## src/rtl/repadd_arbiter_if.sv

```systemverilog
// Bundle of requester-side and datapath-side signals for the round-robin
// repeated-addition multiplier scheduler.

interface repadd_arbiter_if #(
    parameter int NREQ = 4,
    parameter int IDW  = 2,
    parameter int W    = 16
);
    logic [NREQ-1:0]   req;
    logic [NREQ*W-1:0] a_in;
    logic [NREQ*W-1:0] b_in;
    logic [NREQ-1:0]   gnt;
    logic              busy;
    logic              rsp_valid;
    logic [IDW-1:0]    rsp_id;
    logic [W-1:0]      rsp_product;
    logic              ldA;
    logic              ldB;
    logic              clrP;
    logic              ldP;
    logic              decB;
    logic [W-1:0]      din;
    logic              eqz;
    logic [W-1:0]      dp_prod;

    // master is the scheduler itself; slave is everything around it
    modport master (
        input  req, a_in, b_in, eqz, dp_prod,
        output gnt, busy, rsp_valid, rsp_id, rsp_product,
        output ldA, ldB, clrP, ldP, decB, din
    );

    modport slave (
        output req, a_in, b_in, eqz, dp_prod,
        input  gnt, busy, rsp_valid, rsp_id, rsp_product,
        input  ldA, ldB, clrP, ldP, decB, din
    );
endinterface

```

## src/rtl/repadd_arbiter.sv

```systemverilog
// Round-robin scheduler sharing one repeated-addition multiplier datapath
// between NREQ requesters; returns each product tagged with its requester ID.

module repadd_arbiter #(
    parameter int NREQ = 4,
    parameter int IDW  = 2,
    parameter int W    = 16
) (
    input  logic              clk,
    input  logic              rst_n,
    repadd_arbiter_if.master  bus
);

    typedef enum logic [2:0] {
        IDLE = 3'd0,
        LDA  = 3'd1,
        LDB  = 3'd2,
        ACC  = 3'd3,
        RSP  = 3'd4
    } state_t;

    state_t         state_q, state_d;
    logic [IDW-1:0] last_q, last_d;
    logic [IDW-1:0] id_q, id_d;
    logic [W-1:0]   a_cap_q, a_cap_d;
    logic [W-1:0]   b_cap_q, b_cap_d;
    logic [W-1:0]   prod_q, prod_d;
    int             win_idx;

    // Scan offsets last+1 .. last+NREQ; iterating downward lets the nearest set bit win.
    function automatic int rr_pick(input logic [NREQ-1:0] r, input logic [IDW-1:0] last);
        int pick;
        int idx;
        pick = 0;
        for (int k = NREQ; k >= 1; k--) begin
            idx = (int'(last) + k) % NREQ;
            if (r[idx]) begin
                pick = idx;
            end
        end
        return pick;
    endfunction

    always_comb begin
        win_idx = rr_pick(bus.req, last_q);
    end

    always_ff @(posedge clk or negedge rst_n) begin
        if (!rst_n) begin
            state_q <= IDLE;
            last_q  <= IDW'(NREQ - 1);
            id_q    <= '0;
            a_cap_q <= '0;
            b_cap_q <= '0;
            prod_q  <= '0;
        end else begin
            state_q <= state_d;
            last_q  <= last_d;
            id_q    <= id_d;
            a_cap_q <= a_cap_d;
            b_cap_q <= b_cap_d;
            prod_q  <= prod_d;
        end
    end

    always_comb begin
        state_d = state_q;
        last_d  = last_q;
        id_d    = id_q;
        a_cap_d = a_cap_q;
        b_cap_d = b_cap_q;
        prod_d  = prod_q;
        case (state_q)
            IDLE: begin
                if (|bus.req) begin
                    id_d    = IDW'(win_idx);
                    a_cap_d = bus.a_in[win_idx*W +: W];
                    b_cap_d = bus.b_in[win_idx*W +: W];
                    state_d = LDA;
                end
            end
            LDA: state_d = LDB;
            LDB: state_d = ACC;
            ACC: begin
                if (bus.eqz) begin
                    prod_d  = bus.dp_prod;
                    state_d = RSP;
                end
            end
            RSP: begin
                last_d  = id_q;
                state_d = IDLE;
            end
            default: state_d = IDLE;
        endcase
    end

    // Strobes decode from state only, except ldP/decB which also follow eqz in ACC.
    always_comb begin
        bus.gnt         = '0;
        bus.busy        = 1'b0;
        bus.rsp_valid   = 1'b0;
        bus.rsp_id      = '0;
        bus.rsp_product = '0;
        bus.ldA         = 1'b0;
        bus.ldB         = 1'b0;
        bus.clrP        = 1'b0;
        bus.ldP         = 1'b0;
        bus.decB        = 1'b0;
        bus.din         = '0;
        case (state_q)
            LDA: begin
                bus.gnt  = NREQ'(1) << id_q;
                bus.busy = 1'b1;
                bus.din  = a_cap_q;
                bus.ldA  = 1'b1;
            end
            LDB: begin
                bus.busy = 1'b1;
                bus.din  = b_cap_q;
                bus.ldB  = 1'b1;
                bus.clrP = 1'b1;
            end
            ACC: begin
                bus.busy = 1'b1;
                bus.ldP  = ~bus.eqz;
                bus.decB = ~bus.eqz;
            end
            RSP: begin
                bus.busy        = 1'b1;
                bus.rsp_valid   = 1'b1;
                bus.rsp_id      = id_q;
                bus.rsp_product = prod_q;
            end
            default: ;
        endcase
    end

endmodule

```

## src/flat_wrapper.sv

```systemverilog
// flat-port wrapper written by rule: the top's interface ports become plain ports
module repadd_arbiter_flat 
#(
    parameter int NREQ = 4,
    parameter int IDW  = 2,
    parameter int W    = 16
)
  (clk, rst_n, bus_req, bus_a_in, bus_b_in, bus_eqz, bus_dp_prod, bus_gnt, bus_busy, bus_rsp_valid, bus_rsp_id, bus_rsp_product, bus_ldA, bus_ldB, bus_clrP, bus_ldP, bus_decB, bus_din);
  repadd_arbiter_if #(.NREQ(NREQ), .IDW(IDW), .W(W)) bus_i ();
  input  logic clk;
  input  logic rst_n;
  input wire logic [$bits(bus_i.req)-1:0] bus_req;
  input wire logic [$bits(bus_i.a_in)-1:0] bus_a_in;
  input wire logic [$bits(bus_i.b_in)-1:0] bus_b_in;
  input wire logic [$bits(bus_i.eqz)-1:0] bus_eqz;
  input wire logic [$bits(bus_i.dp_prod)-1:0] bus_dp_prod;
  output wire logic [$bits(bus_i.gnt)-1:0] bus_gnt;
  output wire logic [$bits(bus_i.busy)-1:0] bus_busy;
  output wire logic [$bits(bus_i.rsp_valid)-1:0] bus_rsp_valid;
  output wire logic [$bits(bus_i.rsp_id)-1:0] bus_rsp_id;
  output wire logic [$bits(bus_i.rsp_product)-1:0] bus_rsp_product;
  output wire logic [$bits(bus_i.ldA)-1:0] bus_ldA;
  output wire logic [$bits(bus_i.ldB)-1:0] bus_ldB;
  output wire logic [$bits(bus_i.clrP)-1:0] bus_clrP;
  output wire logic [$bits(bus_i.ldP)-1:0] bus_ldP;
  output wire logic [$bits(bus_i.decB)-1:0] bus_decB;
  output wire logic [$bits(bus_i.din)-1:0] bus_din;
  assign bus_i.req = bus_req;
  assign bus_i.a_in = bus_a_in;
  assign bus_i.b_in = bus_b_in;
  assign bus_i.eqz = bus_eqz;
  assign bus_i.dp_prod = bus_dp_prod;
  assign bus_gnt = bus_i.gnt;
  assign bus_busy = bus_i.busy;
  assign bus_rsp_valid = bus_i.rsp_valid;
  assign bus_rsp_id = bus_i.rsp_id;
  assign bus_rsp_product = bus_i.rsp_product;
  assign bus_ldA = bus_i.ldA;
  assign bus_ldB = bus_i.ldB;
  assign bus_clrP = bus_i.clrP;
  assign bus_ldP = bus_i.ldP;
  assign bus_decB = bus_i.decB;
  assign bus_din = bus_i.din;
  repadd_arbiter #(.NREQ(NREQ), .IDW(IDW), .W(W)) u_core (.clk(clk), .rst_n(rst_n), .bus(bus_i));
endmodule
```

## config.mk

```make
export PLATFORM = asap7
export DESIGN_NAME = repadd_arbiter_flat
export DESIGN_NICKNAME = d
export VERILOG_FILES = /design/src/rtl/repadd_arbiter_if.sv /design/src/rtl/repadd_arbiter.sv /design/src/flat_wrapper.sv
export SDC_FILE = /design/constraint.sdc
export NUM_CORES = 1
export LEC_CHECK = 0
export ABC_AREA = 1
export ABC_CLOCK_PERIOD_IN_PS = 720
export BUFFER_PORTS_ARGS = -buffer_cell BUFx3_ASAP7_75t_R
export CAP_MARGIN = 20
export CELL_PAD_IN_SITES_DETAIL_PLACEMENT = 1
export CELL_PAD_IN_SITES_GLOBAL_PLACEMENT = 1
export CORE_ASPECT_RATIO = 1.2
export CORE_MARGIN = 3
export CORE_UTILIZATION = 42
export CORNER = BC
export DETAILED_ROUTE_END_ITERATION = 12
export GPL_TIMING_DRIVEN = 1
export PLACE_DENSITY = 0.95
export SLEW_MARGIN = 0
export SYNTH_ARGS = -nofsm -noshare
export SYNTH_HDL_FRONTEND = slang
export SYNTH_SLANG_ARGS = --single-unit
export TNS_END_PERCENT = 30
```

## constraint.sdc

```tcl
# times in ps, capacitances in fF
create_clock -name clk -period 720 [get_ports clk]
set_input_delay 216 -clock clk [delete_from_list [all_inputs] [get_ports clk]]
set_output_delay 216 -clock clk [all_outputs]
set_load 2 [all_outputs]
```

## asap7_excerpts/config.mk

```make
# Some lines of asap7/config.mk
# The design's config.mk overrides what is set with ?=.
export DONT_USE_CELLS          = *x1p*_ASAP7* *xp*_ASAP7*
export DONT_USE_CELLS          += SDF* ICG*
export IO_PLACER_H             ?= M4
export IO_PLACER_V             ?= M5
export MIN_ROUTING_LAYER       ?= M2
export MIN_CLK_ROUTING_LAYER   ?= M4
export MAX_ROUTING_LAYER       ?= M7
```

## asap7_excerpts/tech.lef

```lef
# Some lines of asap7/lef/asap7_tech_1x_201209.lef
LAYER M2
  TYPE ROUTING ;
  DIRECTION HORIZONTAL ;
  WIDTH 0.018 ;
  PITCH 0.045 0.036 ;
END M2
LAYER M3
  TYPE ROUTING ;
  DIRECTION VERTICAL ;
  PITCH 0.036 ;
  WIDTH 0.018 ;
END M3
LAYER M4
  TYPE ROUTING ;
  DIRECTION HORIZONTAL ;
  PITCH 0.048 ;
  WIDTH 0.024 ;
END M4
LAYER M5
  TYPE ROUTING ;
  DIRECTION VERTICAL ;
  PITCH 0.048 ;
  WIDTH 0.024 ;
END M5
LAYER M6
  TYPE ROUTING ;
  DIRECTION HORIZONTAL ;
  PITCH 0.064 ;
  WIDTH 0.032 ;
END M6
LAYER M7
  TYPE ROUTING ;
  DIRECTION VERTICAL ;
  PITCH 0.064 ;
  WIDTH 0.032 ;
  TYPE ROUTING ;
  DIRECTION VERTICAL ;
END M7
# Some lines of asap7/lef/asap7sc7p5t_28_R_1x_220121a.lef
SITE asap7sc7p5t
  CLASS CORE ;
  SIZE 0.054 BY 0.270 ;
END asap7sc7p5t
```

## asap7_excerpts/setRC.tcl

```tcl
# Some lines of asap7/setRC.tcl
# Resistance in kohm and capacitance in fF, per um of wire. Final timing uses extracted values instead.
set_layer_rc -layer M2 -resistance 4.62311E-02 -capacitance 1.84542E-01
set_layer_rc -layer M3 -resistance 3.63251E-02 -capacitance 1.53955E-01
set_layer_rc -layer M4 -resistance 2.03083E-02 -capacitance 1.89434E-01
set_layer_rc -layer M5 -resistance 1.93005E-02 -capacitance 1.71593E-01
set_layer_rc -layer M6 -resistance 1.18619E-02 -capacitance 1.76146E-01
set_layer_rc -layer M7 -resistance 1.25311E-02 -capacitance 1.47030E-01
set_wire_rc -signal -resistance 3.23151E-02 -capacitance 1.73323E-01
set_wire_rc -clock -resistance 5.13971E-02 -capacitance 1.44549E-01
```

## asap7_excerpts/cells.lib

```liberty
/* Excerpt of the cell library that the flow read, with its values unchanged. It holds, for a
   selection of cell families, the type with the most instances after synthesis. Some cells of the
   worst setup path after synthesis are included. Some of that path's arcs have their delay table,
   with only the index points near the path's slews and loads. Units and nominal conditions, the
   same in each file, are given once. Everything else is left out. */
/* asap7/lib/NLDM/asap7sc7p5t_AO_RVT_FF_nldm_211120.lib.gz */
library (asap7sc7p5t_AO_RVT_FF_nldm_211120) {
  delay_model : table_lookup;
  capacitive_load_unit (1,ff);
  leakage_power_unit : "1pW";
  time_unit : "1ps";
  voltage_unit : "1V";
  nom_temperature : 0;
  nom_voltage : 0.77;
  operating_conditions (PVT_0P77V_0C) {
    process : 1;
    temperature : 0;
    voltage : 0.77;
  }
  cell (AOI21x1_ASAP7_75t_R) {
    area : 0.11664;
    leakage_power () {
      value : 80.7926;
    }
    pin (Y) {
      direction : output;
      function : "(!A1 * !B) + (!A2 * !B)";
    }
    pin (A1) {
      direction : input;
      capacitance : 1.23979;
      rise_capacitance : 1.22328;
      fall_capacitance : 1.23979;
    }
    pin (A2) {
      direction : input;
      capacitance : 1.08977;
      rise_capacitance : 1.08884;
      fall_capacitance : 1.08977;
    }
    pin (B) {
      direction : input;
      capacitance : 1.24162;
      rise_capacitance : 1.24162;
      fall_capacitance : 1.23913;
    }
  }
}
/* asap7/lib/NLDM/asap7sc7p5t_INVBUF_RVT_FF_nldm_220122.lib.gz */
library (asap7sc7p5t_INVBUF_RVT_FF_nldm_211120) {
  lu_table_template (delay_template_7x7_x1) {
    variable_1 : input_net_transition;
    variable_2 : total_output_net_capacitance;
  }
  cell (BUFx2_ASAP7_75t_R) {
    area : 0.0729;
    pin (Y) {
      direction : output;
      function : "A";
      timing () {
        related_pin : "A";
        timing_sense : positive_unate;
        timing_type : combinational;
        cell_rise (delay_template_7x7_x1) {
          index_1 ("10, 20");
          index_2 ("1.44, 2.88, 5.76");
          values ( \
            "14.375, 16.6819, 20.7855", \
            "17.1077, 19.4002, 23.4934" \
          );
        }
        cell_fall (delay_template_7x7_x1) {
          index_1 ("5, 10");
          index_2 ("2.88, 5.76, 11.52");
          values ( \
            "15.6055, 19.421, 26.363", \
            "17.2451, 21.0313, 27.9712" \
          );
        }
      }
    }
    pin (A) {
      direction : input;
      capacitance : 0.577042;
      rise_capacitance : 0.577042;
      fall_capacitance : 0.576706;
    }
  }
  cell (INVx1_ASAP7_75t_R) {
    area : 0.04374;
    leakage_power () {
      value : 32.6162;
    }
    pin (Y) {
      direction : output;
      function : "!A";
      timing () {
        related_pin : "A";
        timing_sense : negative_unate;
        timing_type : combinational;
        cell_rise (delay_template_7x7_x1) {
          index_1 ("10, 20, 40");
          index_2 ("0.72, 1.44");
          values ( \
            "6.61307, 8.77241", \
            "8.68634, 11.5546", \
            "11.5826, 15.3862" \
          );
        }
      }
    }
    pin (A) {
      direction : input;
      capacitance : 0.683716;
      rise_capacitance : 0.683678;
      fall_capacitance : 0.683716;
    }
  }
}
/* asap7/lib/NLDM/asap7sc7p5t_SIMPLE_RVT_FF_nldm_211120.lib.gz */
library (asap7sc7p5t_SIMPLE_RVT_FF_nldm_250407) {
  lu_table_template (delay_template_7x7) {
    variable_1 : input_net_transition;
    variable_2 : total_output_net_capacitance;
  }
  cell (AND2x2_ASAP7_75t_R) {
    area : 0.08748;
    pin (Y) {
      direction : output;
      function : "(A * B)";
      timing () {
        related_pin : "B";
        timing_sense : positive_unate;
        timing_type : combinational;
        cell_rise (delay_template_7x7) {
          index_1 ("5, 10");
          index_2 ("2.88, 5.76");
          values ( \
            "17.064, 21.3821", \
            "18.5079, 22.8394" \
          );
        }
      }
    }
    pin (A) {
      direction : input;
      capacitance : 0.565527;
      rise_capacitance : 0.565527;
      fall_capacitance : 0.554236;
    }
    pin (B) {
      direction : input;
      capacitance : 0.577011;
      rise_capacitance : 0.576139;
      fall_capacitance : 0.577011;
    }
  }
}
/* asap7/lib/NLDM/asap7sc7p5t_SEQ_RVT_FF_nldm_220123.lib */
library (asap7sc7p5t_SEQ_RVT_FF_nldm_220123) {
  cell (DFFASRHQNx1_ASAP7_75t_R) {
    area : 0.37908;
    leakage_power () {
      value : 190.671;
    }
    pin (QN) {
      direction : output;
      function : "IQN";
    }
    pin (CLK) {
      direction : input;
      capacitance : 0.503152;
      rise_capacitance : 0.503152;
      fall_capacitance : 0.502958;
    }
    pin (D) {
      direction : input;
      capacitance : 0.623429;
      rise_capacitance : 0.623429;
      fall_capacitance : 0.620511;
    }
    pin (RESETN) {
      direction : input;
      capacitance : 0.802909;
      rise_capacitance : 0.802909;
      fall_capacitance : 0.800303;
    }
    pin (SETN) {
      direction : input;
      capacitance : 1.16446;
      rise_capacitance : 1.16211;
      fall_capacitance : 1.16446;
    }
    ff (IQN,IQNN) {
      clear : "!SETN";
      clocked_on : "CLK";
      next_state : "!D";
      preset : "!RESETN";
    }
  }
}
```

== Use of the excerpt's cells after synthesis ==
Cells by type
  INVx1: count 99, area of all instances 4.330 µm²
  AOI21x1: count 86, area of all instances 10.031 µm²
  DFFASRHQNx1: count 55, area of all instances 20.849 µm²
  BUFx2: count 34, area of all instances 2.479 µm²
  AND2x2: count 16, area of all instances 1.400 µm²
  types not in the excerpt (21): count 298, area of all instances 29.568 µm²
  total: count 588, area of all instances 68.657 µm²

== Worst setup path after synthesis, arc by arc ==
Ideal clock, no wire load.
Start of the path
  kind: input to output
  input arrival: 216.0 ps
Arcs
  BUFx2: pins A -> Y, edges fall -> fall, input transition 0.0 ps, fanout 9, load 5.45 fF, arc delay 17.4 ps, arrival at the output 233.4 ps
  INVx1: pins A -> Y, edges fall -> rise, input transition 16.5 ps, fanout 1, load 0.58 fF, arc delay 7.4 ps, arrival at the output 240.8 ps
  AND2x2: pins B -> Y, edges rise -> rise, input transition 8.5 ps, fanout 4, load 3.88 fF, arc delay 19.6 ps, arrival at the output 260.4 ps
  BUFx2: pins A -> Y, edges rise -> rise, input transition 15.6 ps, fanout 1, load 2.00 fF, arc delay 16.8 ps, arrival at the output 277.2 ps
At the end point
  arrival time: 277.2 ps
  data required time: 504.0 ps
  slack: 226.8 ps

==> out/results.txt <==
Status -> complete, no violations
TritonCTS clock tree -> done
Hold Fails Final Rpt -> 0
Max Fclk -> 1.992 GHz
Hold WC Path Type -> reg -> reg
Fillers -> 1241
# diodes -> 0
DR vias/cell -> 6.533
I/O pins -> 196
Clock-pin slew on the worst setup and hold paths -> 23 ps
Vias in the first global route -> 6234
Non-filler cells in the finished layout -> 908
Core Region -> 156.7 um2
CTS buffer count -> 5
Die Y -> 20.01 um
Slew at the pin with the worst max-slew slack -> 155.4 ps
Area growth, synth to finish -> 29.24%
WL final -> 2.347 mm
Crit-path cells -> BUFx3 > INVx1 > AND2x2 > BUFx3
Largest family of logic cells by synthesized area -> simple AND/OR/NAND/NOR gates
Worst path slowest cell -> AND2x2
Max VDD drop -> 0.004965 V
TritonRoute pass-1 iters -> 4
Minimum clock period -> 502.1 ps
# resized after CTS -> 0
Sequential cell area fraction in the yosys report -> 30.37%
Root Buffer -> BUFx4
Drt wl/cell -> 2.585 um
Synthesis Warnings -> 1
Cell variety after synth -> 26
Pin count of the biggest net entering global routing -> 56
Arr. time, crit path -> 286 ps
Later-pin clock latency in the skew report -> 45 ps
XOR/XNOR Fraction of Synth Area -> 0.7220%
Hold-fix buffers at CTS -> 0
Adder-Cell Fraction of Synth Area -> 0%
Worst Path Required -> 504 ps
CP startpoint kind -> primary input
Placed insts -> 900
Die area -> 353.5 um2
CP peak stage delay -> 20 ps
Multi-input gate area -> 39.89 um2
Share of layout cells above drive strength 1 -> 32.92%
Port bufs -> 195
Mapped Cells -> 588
Cell Area, Synth -> 68.66 um2
Cell Rows -> 50
Postcts setup bufs -> 0
Die X-Extent -> 17.67 um
Register area -> 20.85 um2
RSZ-0062 raised after global routing -> false
DRC Markers -> 0
Most common cell on crit path -> BUFx3
Leakage Power -> 48.36 nW
Max H-tree Level -> 2
CP top delay family -> buffers and inverters
Synth top area share -> 30.37%
Cell taking the most area after synthesis -> DFFASRHQNx1
Starting DRT DRC Count -> 106
Max Slew Vio Count -> 0
Crit path buf inv count -> 3
Power density cells -> 14530 nW/um2
Setup violators final -> 0
Max-Cap Viols -> 0
Crit path max fanout -> 18
Longest Clk Path Bufs -> 2
Final nets -> 958
Critical path endpoint category -> output port
Total congestion overflow -> 0
Share of the cycle needed by the critical path after routing -> 69.73%
Simple-Gate Fraction of Synth Area -> 29.88%
Final GP Congestion -> 0.6070
Post-DP HPWL -> 2.035 mm
Post-route ant nets -> 0
Top post-synthesis cells by area -> DFFASRHQNx1 30%, AOI21x1 15%, AND3x1 6.8%
Tot Pwr -> 1.289 mW
Final TNS setup -> 0 ps
Slew margin rel. -> 51.45%
Initial Utilization -> 43.80%
Via count -> 5932
Sink Count -> 55
R2R Setup Slk -> 341 ps
Average cell area after synthesis -> 0.1168 um2
Post-synthesis compound-gate area fraction -> 27.50%
Global Route Usage Sum -> 7.845%
First-pass GRT wire length -> 3.510 mm
#FFs+latches synth -> 55
WS Path Type -> in -> out
Clk_skew -> 3.409 ps
layout make-up:
class	count	area share, %
multi-input cells	389	44.96
flip-flops and latches	55	23.50
repair buffers	199	19.62
inverters	102	5.094
well taps	100	3.286
tie cells	55	2.711
clock buffers	5	0.5751
clock inverters	3	0.2629
cell families (layout without fill, tap and decap cells):
| family | after synthesis | after routing |
|---|---|---|
| other | 1 | 55 |
| DFF | 55 | 55 |
| AOI/OAI and AO/OA | 173 | 173 |
| buffers and inverters | 143 | 309 |
| xor gates and xnor gates | 3 | 3 |
| and+or+nand+nor | 213 | 213 |
Yosys cell counts (all sizes together):
cell / n
AND2: 16
AND3: 53
AO21: 53
AO32: 7
AOI21: 86
BUF: 41
DFFASRHQN: 55
INV: 102
NAND2: 48
NAND3: 23
NOR2: 36
OA21: 1
OAI21: 17
OAI22: 9
OR2: 34
OR3: 1
OR4: 2
TIEHI: 1
XNOR2: 1
XOR2: 2
registers in the layout, summed over array words and instances (netlist names):
name	cells
u_core.a_cap_q	16
u_core.b_cap_q	16
u_core.prod_q	16
u_core.state_q	3
u_core.id_q	2
u_core.last_q	2
routing by layer:
layer  GRT usage (%)  up-vias  wire length, um
M1                 -     2278                -
M2             12.82     3118              662
M3             15.26      396             1068
M4             4.803      128              326
M5             5.929        8              288
M6                 0        4                0
M7                 0        -                0
path summary, 6_finish.rpt:
path,start,end,depth (start not counted)
worst min register to register,u_core.prod_q[10],u_core.prod_q[10],2
worst min-delay path,u_core.prod_q[10],u_core.prod_q[10],2
worst max register to register,u_core.last_q[0],u_core.b_cap_q[15],11
max in group asynchronous,rst_n,u_core.last_q[0],1
worst max-delay path,bus_eqz,bus_ldP,4
min in group asynchronous,rst_n,u_core.b_cap_q[10],1
metrics by stage:
step	util, %	area [um2]	hold slack [ps]	worst slack, ps
2_1_floorplan	-	71.02	46.54	226.8
3_3_place_gp	56.14	87.99	47.79	195.3
3_5_place_dp	56.14	87.99	48.55	186.6
4_1_cts	56.61	88.73	49.09	219.6
5_1_grt	56.61	88.73	50.43	215.4
6_report	56.61	88.73	49.20	217.9
worst min-delay path, delay by kind of cell (launching register included):
kind	cells	cell delay [ps]
buffers and inverters	1	8
flip-flops	1	40
AO/OA/AOI/OAI	1	16
power breakdown:
group / switching, mW / total, mW / internal [mW] / leakage, nW
sequential: 0.0478 / 0.250 / 0.202 / 6.36
clock: 0.0391 / 0.0584 / 0.0194 / 0.544
combinational: 0.600 / 0.981 / 0.381 / 41.5
total: 0.687 / 1.29 / 0.602 / 48.4
cell usage in the layout, fill, tap and decap left out:
master / netlist / routed
BUFx3: 1 / 199
INVx1: 99 / 99
AOI21x1: 86 / 86
DFFASRHQNx1: 55 / 55
TIEHIx1: 1 / 55
AND3x1: 53 / 53
AO21x1: 53 / 53
NAND2x1: 45 / 45
NOR2x1: 36 / 36
OR2x2: 34 / 34
NAND3x1: 23 / 23
OAI21x1: 17 / 17
AND2x2: 16 / 16
OAI22x1: 9 / 9
AO32x1: 7 / 7
BUFx4: 0 / 5
INVx3: 1 / 3
NAND2x2: 3 / 3
XOR2x2: 2 / 2
OR4x1: 2 / 2
INVx2: 2 / 2
XNOR2x1: 1 / 1
OR3x1: 1 / 1
OA21x2: 1 / 1
INVx4: 0 / 1
(Power assumes the default switching activity.)
